**config.mk**
```make
export PLATFORM = asap7
export DESIGN_NAME = mmio_uart_tx
export DESIGN_NICKNAME = d
export VERILOG_FILES = /design/src/rtl/mmio_uart_tx.sv
export SDC_FILE = /design/constraint.sdc
export NUM_CORES = 1
export LEC_CHECK = 0
export ABC_AREA = 0
export BUFFER_PORTS_ARGS = -buffer_cell BUFx4_ASAP7_75t_R
export CAP_MARGIN = 20
export CORE_UTILIZATION = 45
export CORNER = BC
export CTS_CLUSTER_SIZE = 25
export DETAILED_ROUTE_END_ITERATION = 10
export PLACE_DENSITY_LB_ADDON = 0.12
export SETUP_SLACK_MARGIN = 50.0
export SYNTH_ARGS = -nofsm -noshare
export SYNTH_HDL_FRONTEND = slang
export SYNTH_SLANG_ARGS = --single-unit
```
**constraint.sdc**
```tcl
# times in ps, capacitances in fF
create_clock -name clk -period 480 [get_ports clk]
set_input_delay 120 -clock clk [delete_from_list [all_inputs] [get_ports clk]]
set_output_delay 120 -clock clk [all_outputs]
set_load 1 [all_outputs]
```
**src/rtl/mmio_uart_tx.sv**
```systemverilog
// Memory-mapped UART transmitter with a small TX FIFO and 8N1 serializer on the core's load/store bus.
// Define UART_TX_PARITY_EN to insert an even-parity bit after the data bits (8E1).
module mmio_uart_tx #(
  parameter logic [31:0] BASE_ADDR   = 32'h1000_0000,
  parameter int          FIFO_DEPTH  = 4,
  parameter logic [15:0] DEFAULT_DIV = 16'd3
) (
  input  logic        clk,
  input  logic        rst_n,
  input  logic        W_en,
  input  logic        R_en,
  input  logic [31:0] addr,
  input  logic [2:0]  RW_type,
  input  logic [31:0] din,
  output logic [31:0] dout,
  output logic        tx,
  output logic        irq
);

  localparam int PTR_W = $clog2(FIFO_DEPTH);
  localparam int CNT_W = PTR_W + 1;

  typedef enum logic [2:0] {IDLE, START, DATA, PARITY, STOP} state_t;

  state_t             state, state_d;
  logic [15:0]        baud_div, bit_div, div_d, baud_cnt, cnt_d;
  logic [2:0]         bit_idx, idx_d;
  logic [7:0]         shift, shift_d;
  logic               par_bit, par_d, tx_d, bit_end;
  logic               ovf, full, empty, busy, push, pop;
  logic               sel, wr_txdata, wr_status, wr_baud;
  logic [7:0]         fifo_mem [FIFO_DEPTH];
  logic [PTR_W-1:0]   wr_ptr, rd_ptr;
  logic [CNT_W-1:0]   count;
  logic [31:0]        reg_val;
  logic               unused_din;

  assign unused_din = ^din[31:16];

  assign sel       = (addr[31:4] == BASE_ADDR[31:4]) && (addr[1:0] == 2'b00);
  assign wr_txdata = W_en && sel && (addr[3:2] == 2'b00);
  assign wr_status = W_en && sel && (addr[3:2] == 2'b01);
  assign wr_baud   = W_en && sel && (addr[3:2] == 2'b10);

  assign full    = (count == CNT_W'(FIFO_DEPTH));
  assign empty   = (count == '0);
  assign busy    = (state != IDLE);
  // Push is judged on pre-pop occupancy, so a store to a full FIFO is dropped even if a pop happens.
  assign push    = wr_txdata && !full;
  assign pop     = (state == IDLE) && !empty;
  assign bit_end = (baud_cnt == bit_div);

  always_ff @(posedge clk) begin
    if (push) fifo_mem[wr_ptr] <= din[7:0];
  end

  always_ff @(posedge clk) begin
    if (!rst_n) begin
      wr_ptr   <= '0;
      rd_ptr   <= '0;
      count    <= '0;
      ovf      <= 1'b0;
      baud_div <= DEFAULT_DIV;
    end else begin
      if (push) wr_ptr <= wr_ptr + PTR_W'(1);
      if (pop)  rd_ptr <= rd_ptr + PTR_W'(1);
      case ({push, pop})
        2'b10:   count <= count + CNT_W'(1);
        2'b01:   count <= count - CNT_W'(1);
        default: count <= count;
      endcase
      if (wr_txdata && full) ovf <= 1'b1;
      else if (wr_status)    ovf <= 1'b0;
      if (wr_baud) begin
        if (RW_type[1:0] == 2'b00) baud_div[7:0] <= din[7:0];
        else                       baud_div      <= din[15:0];
      end
    end
  end

  // FSM state register
  always_ff @(posedge clk) begin
    if (!rst_n) begin
      state    <= IDLE;
      baud_cnt <= '0;
      bit_idx  <= '0;
      tx       <= 1'b1;
    end else begin
      state    <= state_d;
      baud_cnt <= cnt_d;
      bit_idx  <= idx_d;
      tx       <= tx_d;
    end
  end

  always_ff @(posedge clk) begin
    shift   <= shift_d;
    bit_div <= div_d;
    par_bit <= par_d;
  end

  // FSM next state
  always_comb begin
    state_d = state;
    cnt_d   = baud_cnt;
    idx_d   = bit_idx;
    shift_d = shift;
    div_d   = bit_div;
    par_d   = par_bit;
    if (state == IDLE) begin
      if (!empty) begin
        state_d = START;
        cnt_d   = '0;
        idx_d   = '0;
        shift_d = fifo_mem[rd_ptr];
        par_d   = ^fifo_mem[rd_ptr];
        div_d   = baud_div;
      end
    end else if (bit_end) begin
      cnt_d = '0;
      case (state)
        START: state_d = DATA;
        DATA: begin
          if (bit_idx == 3'd7) begin
`ifdef UART_TX_PARITY_EN
            state_d = PARITY;
`else
            state_d = STOP;
`endif
          end else begin
            idx_d   = bit_idx + 3'd1;
            shift_d = {1'b0, shift[7:1]};
          end
        end
        PARITY:  state_d = STOP;
        default: state_d = IDLE;
      endcase
    end else begin
      cnt_d = baud_cnt + 16'd1;
    end
  end

  // FSM output: tx is registered from the level of the upcoming state
  always_comb begin
    tx_d = 1'b1;
    case (state_d)
      START:   tx_d = 1'b0;
      DATA:    tx_d = shift_d[0];
      PARITY:  tx_d = par_d;
      default: tx_d = 1'b1;
    endcase
  end

  always_comb begin
    reg_val = '0;
    case (addr[3:2])
      2'b01:   reg_val = {27'b0, ovf, busy, empty, full, 1'b0};
      2'b10:   reg_val = {16'b0, baud_div};
      default: reg_val = '0;
    endcase
  end

  always_comb begin
    dout = '0;
    if (rst_n && R_en && sel) begin
      case (RW_type)
        3'b000:  dout = {{24{reg_val[7]}}, reg_val[7:0]};
        3'b100:  dout = {24'b0, reg_val[7:0]};
        3'b001:  dout = {{16{reg_val[15]}}, reg_val[15:0]};
        3'b101:  dout = {16'b0, reg_val[15:0]};
        default: dout = reg_val;
      endcase
    end
  end

  assign irq = !rst_n || ((state == IDLE) && empty);

endmodule
```
==> results.txt, run 1 <==
----------------------------------------------------
[Floorplan]
  Chip height ... 15.8 um
  CORE AREA ... approximately 190 um2
  Die width ... 15.8 um
  Initial standard-cell utilization of the core ... a little under half
  Die Footprint ... 251 um2
  Number of placement rows ... 50
  Total I/O pin count ... 105

[Run]
  Number of max-cap violations ... 0

[STA]
  RSZ-0062 raised after global routing ... true
  Worst slew pin tran ... 129 ps
  Final number of hold-violating endpoints ... 0
  Worst slew margin relative to its limit ... 59.6%
  Final setup violation count ... 0
  Maximum frequency from static timing analysis ... 2310 MHz
  Setup WS post-layout ... 47.3 ps
  Final Max Tran Viols ... 0
  Share of the cycle needed by the critical path after routing ... 90.1%
  Final worst path period need ... between 400 and 500 ps
  Final-layout worst hold slack ... 39.1 ps
  Sum Neg Setup Slack ... 0 ps
  Worst setup skew after layout ... about 5.5 ps

[Logic synthesis]
  Post-synthesis compound-gate area fraction ... 29.7%
  Warning count from the yosys run ... 1
  Instance count of the mapped netlist ... 625
  Share of synthesized cell area in full adder, half adder and majority cells ... 0%
  Most area-hungry cell type in the Yosys netlist ... DFFHQNx1_ASAP7_75t_R
  Most instantiated flip-flop cell in the synthesis netlist ... DFFHQNx1_ASAP7_75t_R
  Synth cell count leaders ... DFFHQNx1_ASAP7_75t_R (106), NAND2x1_ASAP7_75t_R (61), OA21x2_ASAP7_75t_R (51)
  Post-synthesis average cell area ... approximately 0.14 um2
  Fraction of registers with async set/reset ... 0%
  Basic-gate share of the synthesized area counting and, or, nand and nor cells ... about 22%
  #FFs+latches synth ... 106
  Share of the synthesized area in the top cell type ... 35.9%
  Synthesized netlist net count ... 696
  Post-Synthesis Cell Area ... 86.1 um2
  Most repeated cell in the gate-level netlist after synthesis ... DFFHQNx1_ASAP7_75t_R
  Distinct cell type count after synthesis ... 38
  Largest family of logic cells by synthesized area ... compound AO/OA/AOI/OAI gates
  XOR/XNOR share of the synthesized area ... 4.84%
  Seq/Total Area, Yosys ... 35.9%
  Synth top area cells ... DFFHQNx1_ASAP7_75t_R (36%), AO211x2_ASAP7_75t_R (7.9%), NAND2x1_ASAP7_75t_R (6.2%)

[Clock network]
  Later-pin clock latency in the skew report ... 53 ps
  Total of hold buffers inserted after clock tree synthesis ... 0
  H-tree levels ... 3
  Root buffer selected by CTS ... BUFx4_ASAP7_75t_R
  Total clock sinks ... between 100 and 150
  Clock transition at the registers of the reported paths ... around 23 ps
  TritonCTS clock tree ... done
  Maximum clock path buffer count ... 2
  Clock buffer count from CTS ... 9

[Worst hold path]
  Startpoint of the tightest hold check path ... bit_div[2]$_DFFE_PP_
  Depth of the worst hold-timing path ... 1
  Kind of path behind the tightest hold check ... reg2reg
  WHS Endpoint ... bit_div[2]$_DFFE_PP_

[Place]
  Number of buffers added on ports ... 88
  Pre-CTS setup slack ... ~35 ps
  Placed Instance Area ... 94.2 um2
  Post-DP HPWL ... 1260 um
  Placed cells ... roughly 770
  Placer's final routability congestion estimate ... approximately 0.57

[Power]
  Highest ir drop seen on vdd ... 3.38 mV
  Static leakage ... around 62 nW
  Overall power of the completed layout ... about 1.2 mW
  Power per cell area ... 12600 nW/um2

[Route]
  Post-detailed-route wirelength per cell ... 2.09 um
  M3 routed wirelength ... around 800 um
  Via count of the routed design ... 5721
  Post-detailed-route DRC marker count ... 0
  First-pass DRT Iterations ... 3
  Avg Vias per Cell ... 7.27
  M4 wirelength from detailed routing ... 99 um
  Drt initial violations ... between 100 and 150
  Wirelength, routed ... ~1600 um
  M2 Routed Length ... 694 um
  Number of antenna-violating nets in the routed design ... 0

[Setup path]
  Depth of the most critical reg-to-reg path ... 7
  Element type at the critical path start ... input port
  Worst reg2reg endpoint ... tx$_SDFF_PN1_
  Data arrival at the endpoint of the critical path ... 313 ps
  Worst reg2reg setup slack ... ~150 ps
  Crit Path Category ... in2out
  Source of the worst register-to-register timing path ... state[0]$_SDFF_PN0_
  Max FO, Critical Path ... 8
  Required time of the critical path ... 360 ps
  Kind of end point of the critical path ... output port

[Layout]
  Number of standard cells in the layout, taps in and fillers out ... roughly 800
  Proportion of layout cells with a drive suffix above 1 ... 44.1%
  Net count reported at finish ... roughly 750
  Area growth from synthesis to final layout ... 12.9%
  Count of fill cells added during filler insertion ... 915
  Final core utilization ... 52.3%
  Multi-input logic area ... 49.2 um2
  Final antenna diode count ... 0
  Combined flip-flop and latch cell area ... 30.9 um2
  Final standard cell area without fillers ... 97.2 um2

[Global routing]
  Tot GR Track Use ... 8.24%
  Global-route congestion overflow total ... 0
  Number of global-route vias before repair ... approximately 5400
  Pin count of the biggest net entering global routing ... 39
  First-pass GRT wire length ... roughly 2600 um

[Outcome]
  Status ... finished, final reports clean

----------------------------------------------------
## layout make-up
| cell class | count | share of cell area, % |
|---|---|---|
| clock inverters | 6 | 0.840 |
| inverters | 44 | 2.01 |
| flip-flops and latches | 106 | 31.8 |
| repair buffers | 95 | 10.7 |
| repair inverters | 1 | 0.0750 |
| clock buffers | 10 | 1.06 |
| multi-input cells | 425 | 50.6 |
| well taps | 100 | 3.00 |
## power by group
part           leakage (nW)  internal [mW]  switching, mW
sequential             15.6          0.430         0.0555
clock                  1.25         0.0608          0.125
combinational          45.2          0.290          0.262
total                  62.1          0.781          0.442
## worst max-delay path: stages
cell and delay [ps]:
BUFx6f_ASAP7_75t_R 9, OR4x1_ASAP7_75t_R 25, OR5x1_ASAP7_75t_R 28, OR4x2_ASAP7_75t_R 37, NOR2x2_ASAP7_75t_R 11, NAND2x2_ASAP7_75t_R 9, OR4x1_ASAP7_75t_R 34, INVx3_ASAP7_75t_R 15
BUFx4_ASAP7_75t_R 21
## state kept, by name, summed over array words and instances, names as in the netlist, named ones only
name      cells
wr_ptr        2
bit_div      16
baud_div     16
par_bit       1
ovf           1
state         3
baud_cnt     16
tx            1
bit_idx       3
fifo_mem     32
shift         8
rd_ptr        2
count         3
## routing by layer
layer	part of all wire, %	vias up	track usage [%]
M7	0	-	0
M6	0	0	0
M5	3.4	0	2.64
M4	6.0	63	2.77
M3	48	229	15.9
M2	42	3129	18.9
M1	-	2300	-
## cells in the final DEF (no fill, tap or decap), types with 4 or more instances in the layout
cell type,instances
AND3x1_ASAP7_75t_R,26
OR4x1_ASAP7_75t_R,12
XNOR2x2_ASAP7_75t_R,4
OR5x1_ASAP7_75t_R,8
NOR2x1_ASAP7_75t_R,25
XOR2x2_ASAP7_75t_R,22
AO221x1_ASAP7_75t_R,5
BUFx4_ASAP7_75t_R,74
OR3x1_ASAP7_75t_R,15
AO21x1_ASAP7_75t_R,32
BUFx3_ASAP7_75t_R,5
OA21x2_ASAP7_75t_R,51
INVx1_ASAP7_75t_R,43
DFFHQNx1_ASAP7_75t_R,106
OR2x2_ASAP7_75t_R,7
AOI211x1_ASAP7_75t_R,19
AOI21x1_ASAP7_75t_R,15
BUFx6f_ASAP7_75t_R,13
AO32x1_ASAP7_75t_R,4
BUFx4f_ASAP7_75t_R,13
AND2x2_ASAP7_75t_R,39
OAI22x1_ASAP7_75t_R,4
INVx3_ASAP7_75t_R,4
AO211x2_ASAP7_75t_R,29
OA211x2_ASAP7_75t_R,26
NAND2x1_ASAP7_75t_R,60
## kinds of logic after synthesis
kind of cell | count (synthesis)
AO/OA/AOI/OAI | 191
XOR/XNOR | 26
buffers and inverters | 94
flip-flops | 106
AND/OR/NAND/NOR | 208
## how the worst max path moves through the flow
stage | slack (ps) | startpoint | endpoint | cells after the start
final | 47 | addr[15] | dout[17] | 9
after global routing | 41 | addr[15] | dout[21] | 9
after CTS | 45 | addr[15] | dout[22] | 9
after detailed placement | 35 | addr[9] | dout[27] | 9
after global placement | 37 | addr[9] | dout[31] | 9
after floorplan | 52 | addr[9] | dout[17] | 8
## repair_timing
action                     in CTS  in global routing
resized for setup              36                  3
cloned                          1                  0
setup endpoints to repair      28                 20
pin swaps                      10                  2
setup buffers                   3                  0
No activity file was read; power rests on OpenSTA's default activity.
==> inputs of run 2 (changes only) <==
--- a/config.mk
+++ b/config.mk
@@ -6,12 +6,12 @@
 export NUM_CORES = 1
 export LEC_CHECK = 0
 export ABC_AREA = 0
-export BUFFER_PORTS_ARGS = -buffer_cell BUFx4_ASAP7_75t_R
 export CAP_MARGIN = 20
 export CORE_UTILIZATION = 45
 export CORNER = BC
 export CTS_CLUSTER_SIZE = 25
 export DETAILED_ROUTE_END_ITERATION = 10
+export DONT_BUFFER_PORTS = 1
 export PLACE_DENSITY_LB_ADDON = 0.12
 export SETUP_SLACK_MARGIN = 50.0
 export SYNTH_ARGS = -nofsm -noshare
==> constraint.sdc (replaced) <==
# times in ps, capacitances in fF
create_clock -name clk -period 480 [get_ports clk]
set_input_delay 24 -clock clk [delete_from_list [all_inputs] [get_ports clk]]
set_output_delay 24 -clock clk [all_outputs]
set_load 1 [all_outputs]
==> results.txt, run 2 (same netlist as run 1, synthesis figures left out) <==
----------------------------------------------------
[Outcome]
  Status ... finished, final reports clean

[Global routing]
  M3 routing resource usage after global routing ... 15.8%
  Pin count of the biggest net entering global routing ... 38
  M4 Resource Use GR ... under 10%
  Global routing M2 resource utilization ... 18.7%
  Number of global-route vias before repair ... between 5000 and 6000
  Most crowded layer after global routing ... M2
  Tot GR Track Use ... 8.03%
  Global-route congestion overflow total ... 0
  First-pass GRT wire length ... 2570 um

[Setup path]
  Sequence of cells on the critical path ... INVx1 -> BUFx3 -> AOI211x1 -> OA211x2 -> AO211x2 -> AND4x1 -> OAI21x1 -> AO31x2
  Number of buffers and inverters on the critical path ... 2
  Crit Path Category ... reg2reg
  Depth of the most critical reg-to-reg path ... 8
  Required time of the critical path ... 523 ps
  Element type at the critical path start ... flop
  Worst path top cell family by delay ... buffers and inverters
  Largest stage delay on the critical path ... 74 ps
  Worst reg2reg setup slack ... 154 ps
  Slowest cell on the critical path ... INVx1_ASAP7_75t_R
  Data arrival at the endpoint of the critical path ... 370 ps
  Max FO, Critical Path ... 17
  Worst reg2reg endpoint ... tx$_SDFF_PN1_
  Kind of end point of the critical path ... flop

[STA]
  Final Max Tran Viols ... 0
  Worst setup skew after layout ... 4.85 ps
  Final number of hold-violating endpoints ... 0
  Worst slew margin relative to its limit ... about three fifths
  Maximum frequency from static timing analysis ... 3060 MHz
  RSZ-0062 raised after global routing ... false
  Final worst path period need ... 326 ps
  Share of the cycle needed by the critical path after routing ... 68.0%
  Worst slew pin tran ... 126 ps
  Sum Neg Setup Slack ... 0 ps
  Final setup violation count ... 0

[Worst hold path]
  Depth of the worst hold-timing path ... 3
  Startpoint of the tightest hold check path ... din[6]
  WHS Endpoint ... fifo_mem[1][6]$_DFFE_PP_
  Kind of path behind the tightest hold check ... in2reg

[Power]
  Highest ir drop seen on vdd ... 3.28 mV
  Sw Ratio ... 35.2%
  Power dissipated by switching net loads ... around 0.44 mW
  Power share of the combinational group ... 43.2%
  Int Pwr ... approximately 0.80 mW
  Static leakage ... 55.3 nW
  Clock power share ... about 18%
  Overall power of the completed layout ... 1.24 mW
  Power per cell area ... 13700 nW/um2
  Sequential fraction of design power ... 39.1%

[Clock network]
  Total clock sinks ... 106
  Clock transition at the registers of the reported paths ... 26 ps
  Resized Gates After CTS ... 0
  Root buffer selected by CTS ... BUFx4_ASAP7_75t_R
  Clock buffer count from CTS ... 9
  Maximum clock path buffer count ... 2
  TritonCTS clock tree ... done
  Post-CTS setup buffer count ... 0
  Later-pin clock latency in the skew report ... 53 ps
  Total of hold buffers inserted after clock tree synthesis ... between 40 and 50
  H-tree levels ... 3

[Place]
  Placer's final routability congestion estimate ... about 0.6
  Number of buffers added on ports ... 0
  Placed cells ... 678
  Post-DP HPWL ... 1200 um

[Layout]
  Number of standard cells in the layout, taps in and fillers out ... 742
  Number of flip-flops in the largest register ... 32
  Leading cell types in the layout, fill and taps excluded ... DFFHQNx1_ASAP7_75t_R (106), NAND2x1_ASAP7_75t_R (61), OA21x2_ASAP7_75t_R (51), BUFx2_ASAP7_75t_R (48), INVx1_ASAP7_75t_R (44)
  Largest register by flop count ... fifo_mem
  Final antenna diode count ... 0
  Area growth from synthesis to final layout ... 5.35%
  Proportion of layout cells with a drive suffix above 1 ... roughly 40%
  Net count reported at finish ... 708
  Most common cell after layout, fill and taps aside ... DFFHQNx1_ASAP7_75t_R
  Final core utilization ... 48.8%

[Route]
  Via count of the routed design ... roughly 5500
  M3 routed wirelength ... around 780 um
  M4 wirelength from detailed routing ... 89 um
  First-pass DRT Iterations ... 4
  Wirelength, routed ... between 1500 and 2000 um
  Post-detailed-route DRC marker count ... 0
  Drt initial violations ... 101
  Avg Vias per Cell ... roughly 7.4
  M2 Routed Length ... approximately 700 um
  Number of antenna-violating nets in the routed design ... 0
  Post-detailed-route wirelength per cell ... roughly 2.2 um

[Floorplan]
  Initial standard-cell utilization of the core ... 46.3%
  Die width ... 15.8 um
  Die Footprint ... 251 um2
  Number of placement rows ... 50
  CORE AREA ... 186 um2
  Chip height ... 15.8 um
  Total I/O pin count ... roughly 110

[Run]
  Number of max-cap violations ... 0

----------------------------------------------------
run 2: per-stage QoR:
stage	hold WS (ps)	area, um2	setup WS (ps)
3_5_place_dp	27.3	84.9	155
6_report	2.54	90.7	154
5_1_grt	0.263	90.7	139
2_1_floorplan	26.2	86.1	215
3_3_place_gp	27.0	84.9	160
4_1_cts	0.693	90.6	156
run 2: cell type report:
class | instances | area, um2
Clock inverter | 4 | 0.685
Multi-Input combinational cell | 425 | 48.9
Sequential cell | 106 | 30.9
Tap cell | 100 | 2.92
Timing Repair Buffer | 51 | 3.76
Fill cell | 941 | 95.1
Inverter | 44 | 1.92
Clock buffer | 12 | 1.62
run 2: how the worst max path moves through the flow:
stage / startpoint / depth (start not counted) / endpoint / slack (ps)
finish: flop / 8 / tx$_SDFF_PN1_ / 154
CTS: flop / 8 / tx$_SDFF_PN1_ / 156
detailed placement: flop / 8 / tx$_SDFF_PN1_ / 155
global route: flop / 8 / tx$_SDFF_PN1_ / 139
global placement: flop / 8 / tx$_SDFF_PN1_ / 160
floorplan: addr[9] / 8 / dout[17] / 215
run 2: routing by layer:
layer  vias to the layer above  share of wire (%)
M7                           -                  0
M6                           0                  0
M5                           0                2.8
M4                          61                5.5
M3                         195                 48
M2                        3036                 43
M1                        2211                  -
run 2: power by group through the flow:
stage                     combinational [mW]  sequential, mW  clock, mW
final                                  0.536           0.485      0.219
after CTS                              0.539           0.486      0.223
after floorplan                        0.520           0.476          0
after detailed placement               0.529           0.500          0
after global placement                 0.524           0.500          0
after global routing                   0.563           0.490      0.230
run 2: tightest hold or removal path, cell delays in order:
cell and delay [ps]:
BUFx2_ASAP7_75t_R 10, BUFx2_ASAP7_75t_R 16, OA21x2_ASAP7_75t_R 17
==> inputs of run 3 (changes only) <==
--- a/config.mk
+++ b/config.mk
@@ -5,7 +5,7 @@
 export SDC_FILE = /design/constraint.sdc
 export NUM_CORES = 1
 export LEC_CHECK = 0
-export ABC_AREA = 0
+export ABC_AREA = 1
 export CAP_MARGIN = 20
 export CORE_UTILIZATION = 45
 export CORNER = BC
==> constraint.sdc (replaced) <==
# times in ps, capacitances in fF
create_clock -name clk -period 324 [get_ports clk]
set_input_delay 16.2 -clock clk [delete_from_list [all_inputs] [get_ports clk]]
set_output_delay 16.2 -clock clk [all_outputs]
set_load 1 [all_outputs]
==> results.txt, run 3 <==
----------------------------------------------------
[Setup path]
  Kind of end point of the critical path ... flop
  Max FO, Critical Path ... 11
  Worst reg2reg setup slack ... 77 ps
  Data arrival at the endpoint of the critical path ... 290 ps
  Critical path destination ... baud_cnt[10]$_SDFFE_PN0P_
  Crit Path Category ... reg2reg
  Sequence of cells on the critical path ... AND3x1 -> AND2x2 -> INVx1 -> AO21x1 -> AOI21x1 -> OA21x2
  Slowest cell on the critical path ... DFFHQNx1_ASAP7_75t_R
  Worst reg2reg endpoint ... baud_cnt[10]$_SDFFE_PN0P_
  Startpoint of the most critical setup path ... count[0]$_SDFFE_PN0P_
  Worst path top cell family by delay ... compound AO/OA/AOI/OAI gates
  Largest stage delay on the critical path ... 56 ps
  Number of buffers and inverters on the critical path ... 1
  Required time of the critical path ... 368 ps
  Element type at the critical path start ... flop
  Depth of the most critical reg-to-reg path ... 6
  Source of the worst register-to-register timing path ... count[0]$_SDFFE_PN0P_
  Number of stages on the worst setup path ... 6

[Clock network]
  Clock transition at the registers of the reported paths ... 26 ps
  H-tree levels ... 3
  Maximum clock path buffer count ... 2
  Clock buffer count from CTS ... 9
  Root buffer selected by CTS ... BUFx4_ASAP7_75t_R
  Later-pin clock latency in the skew report ... 53 ps
  Total clock sinks ... 106
  TritonCTS clock tree ... done
  Post-CTS setup buffer count ... 0

[Power]
  Overall power of the completed layout ... 1.49 mW
  Static leakage ... 57.6 nW
  Int Pwr ... 0.925 mW
  Power share of the combinational group ... between 30% and 40%
  Power per cell area ... roughly 16000 nW/um2
  Sequential fraction of design power ... between 30% and 40%
  Clock power share ... 23.3%
  Highest ir drop seen on vdd ... 4.21 mV
  Power dissipated by switching net loads ... approximately 0.57 mW
  Sw Ratio ... 38.0%

[STA]
  Setup WS post-layout ... 77.3 ps
  Share of the cycle needed by the critical path after routing ... 76.1%
  Worst setup skew after layout ... 5.10 ps
  Maximum frequency from static timing analysis ... about 4100 MHz
  Final-layout worst hold slack ... 7.26 ps
  RSZ-0062 raised after global routing ... false
  Final worst path period need ... 247 ps
  Final number of hold-violating endpoints ... 0
  Final Max Tran Viols ... 0
  Worst slew pin tran ... 113 ps
  Worst slew margin relative to its limit ... between 60% and 70%
  Sum Neg Setup Slack ... 0 ps
  Final setup violation count ... 0

[Floorplan]
  Die width ... 15.9 um
  Initial standard-cell utilization of the core ... 45.5%
  Number of placement rows ... a little over 50
  CORE AREA ... 190 um2
  Die Footprint ... 252 um2
  Total I/O pin count ... 105
  Chip height ... about 16 um

[Layout]
  Leading cell types in the layout, fill and taps excluded ... NOR2x1_ASAP7_75t_R (116), DFFHQNx1_ASAP7_75t_R (106), INVx1_ASAP7_75t_R (78), OAI21x1_ASAP7_75t_R (69), AO21x1_ASAP7_75t_R (69)
  Largest register by flop count ... fifo_mem
  Number of standard cells in the layout, taps in and fillers out ... around 840
  Net count reported at finish ... roughly 800
  Final core utilization ... approximately 49%
  Final antenna diode count ... 0
  Most common cell after layout, fill and taps aside ... NOR2x1_ASAP7_75t_R
  Area growth from synthesis to final layout ... 8.24%
  Final standard cell area without fillers ... 93.7 um2
  Proportion of layout cells with a drive suffix above 1 ... 24.8%
  Number of flip-flops in the largest register ... 32

[Route]
  M2 Routed Length ... between 700 and 800 um
  Post-detailed-route DRC marker count ... 0
  M4 wirelength from detailed routing ... 124 um
  Avg Vias per Cell ... 6.79
  Number of antenna-violating nets in the routed design ... 0
  First-pass DRT Iterations ... 4
  Drt initial violations ... 86
  Wirelength, routed ... 1630 um
  Via count of the routed design ... 5684
  Post-detailed-route wirelength per cell ... 1.95 um
  M3 routed wirelength ... about 760 um

[Logic synthesis]
  Share of the synthesized area in the top cell type ... 35.7%
  Post-Synthesis Cell Area ... 86.6 um2
  Synth top area cells ... DFFHQNx1_ASAP7_75t_R (36%), NOR2x1_ASAP7_75t_R (12%), OAI21x1_ASAP7_75t_R (9.3%)
  Most area-hungry cell type in the Yosys netlist ... DFFHQNx1_ASAP7_75t_R
  Synth cell count leaders ... NOR2x1_ASAP7_75t_R (116), DFFHQNx1_ASAP7_75t_R (106), INVx1_ASAP7_75t_R (78)
  Most repeated cell in the gate-level netlist after synthesis ... NOR2x1_ASAP7_75t_R
  Distinct cell type count after synthesis ... 37
  Fraction of registers with async set/reset ... 0%
  #FFs+latches synth ... 106
  Synthesized netlist net count ... 759
  Seq/Total Area, Yosys ... 35.7%
  Post-synthesis average cell area ... 0.126 um2
  Warning count from the yosys run ... 1
  Most instantiated flip-flop cell in the synthesis netlist ... DFFHQNx1_ASAP7_75t_R
  Instance count of the mapped netlist ... 688

[Worst hold path]
  Kind of path behind the tightest hold check ... in2reg
  Startpoint of the tightest hold check path ... din[15]

[Place]
  Placed cells ... between 700 and 800
  Post-DP HPWL ... 1180 um
  Pre-CTS setup slack ... roughly 76 ps
  Placer's final routability congestion estimate ... 0.550
  Placed Instance Area ... about 86 um2
  Number of buffers added on ports ... 0

[Run]
  Number of max-cap violations ... 0

[Global routing]
  Pin count of the biggest net entering global routing ... 30
  Global-route congestion overflow total ... 0
  Tot GR Track Use ... slightly above 8%
  First-pass GRT wire length ... 2640 um
  Number of global-route vias before repair ... 5380

[Outcome]
  Status ... finished, final reports clean

----------------------------------------------------
[run 3: logic make-up after synthesis]
family,count (synthesis),share of synthesized area [%]
flops,106,35.7
buf+inv,125,8.79
simple gates,236,26.0
xor+xnor,27,5.07
compound gates,194,24.5
[run 3: power groups by stage]
stage / Clock, mW / Combinational (mW) / Sequential (mW)
floorplan: 0 / 0.542 / 0.590
global placement: 0 / 0.550 / 0.594
detailed placement: 0 / 0.557 / 0.594
CTS: 0.350 / 0.576 / 0.573
global route: 0.364 / 0.600 / 0.575
finish: 0.347 / 0.572 / 0.573
[run 3: routing by layer]
layer  GRT usage (%)  up-vias  part of all wire, %
M7                 0        -                    0
M6                 0        0                    0
M5              2.02        0                  2.1
M4              2.58       57                  7.6
M3              15.5      252                   46
M2              20.2     3067                   44
M1                 -     2308                    -
[run 3: worst min-delay path by stage]
stage                           endpoint  slack (ps)  depth (start not counted)
2_1_floorplan   fifo_mem[2][2]$_DFFE_PP_          26                          2
3_3_place_gp            ovf$_SDFFE_PN0P_          20                          1
3_5_place_dp            ovf$_SDFFE_PN0P_          21                          1
4_1_cts                 ovf$_SDFFE_PN0P_           1                          4
5_1_grt        baud_div[13]$_SDFFE_PN0P_           4                          4
6_report       baud_div[15]$_SDFFE_PN0P_           7                          4
[run 3: cell type report]
class / instances / area [um2]
clock buffers: 11 / 1.59
clock inverters: 5 / 1.05
fillers: 996 / 96.7
inverters: 86 / 3.97
multi-input cells: 457 / 48.0
flip-flops and latches: 106 / 30.9
well taps: 102 / 2.97
repair buffers: 70 / 5.16
[run 3: tightest hold or removal path: stages]
cell and delay [ps]:
BUFx2_ASAP7_75t_R 11, BUFx2_ASAP7_75t_R 12, OA211x2_ASAP7_75t_R 21, BUFx2_ASAP7_75t_R 13
[run 3: timing repair]
item	in CTS	in global routing
hold buffers	65	1
gates resized for setup	0	0
hold endpoints to repair	62	1
setup endpoints to repair	0	0
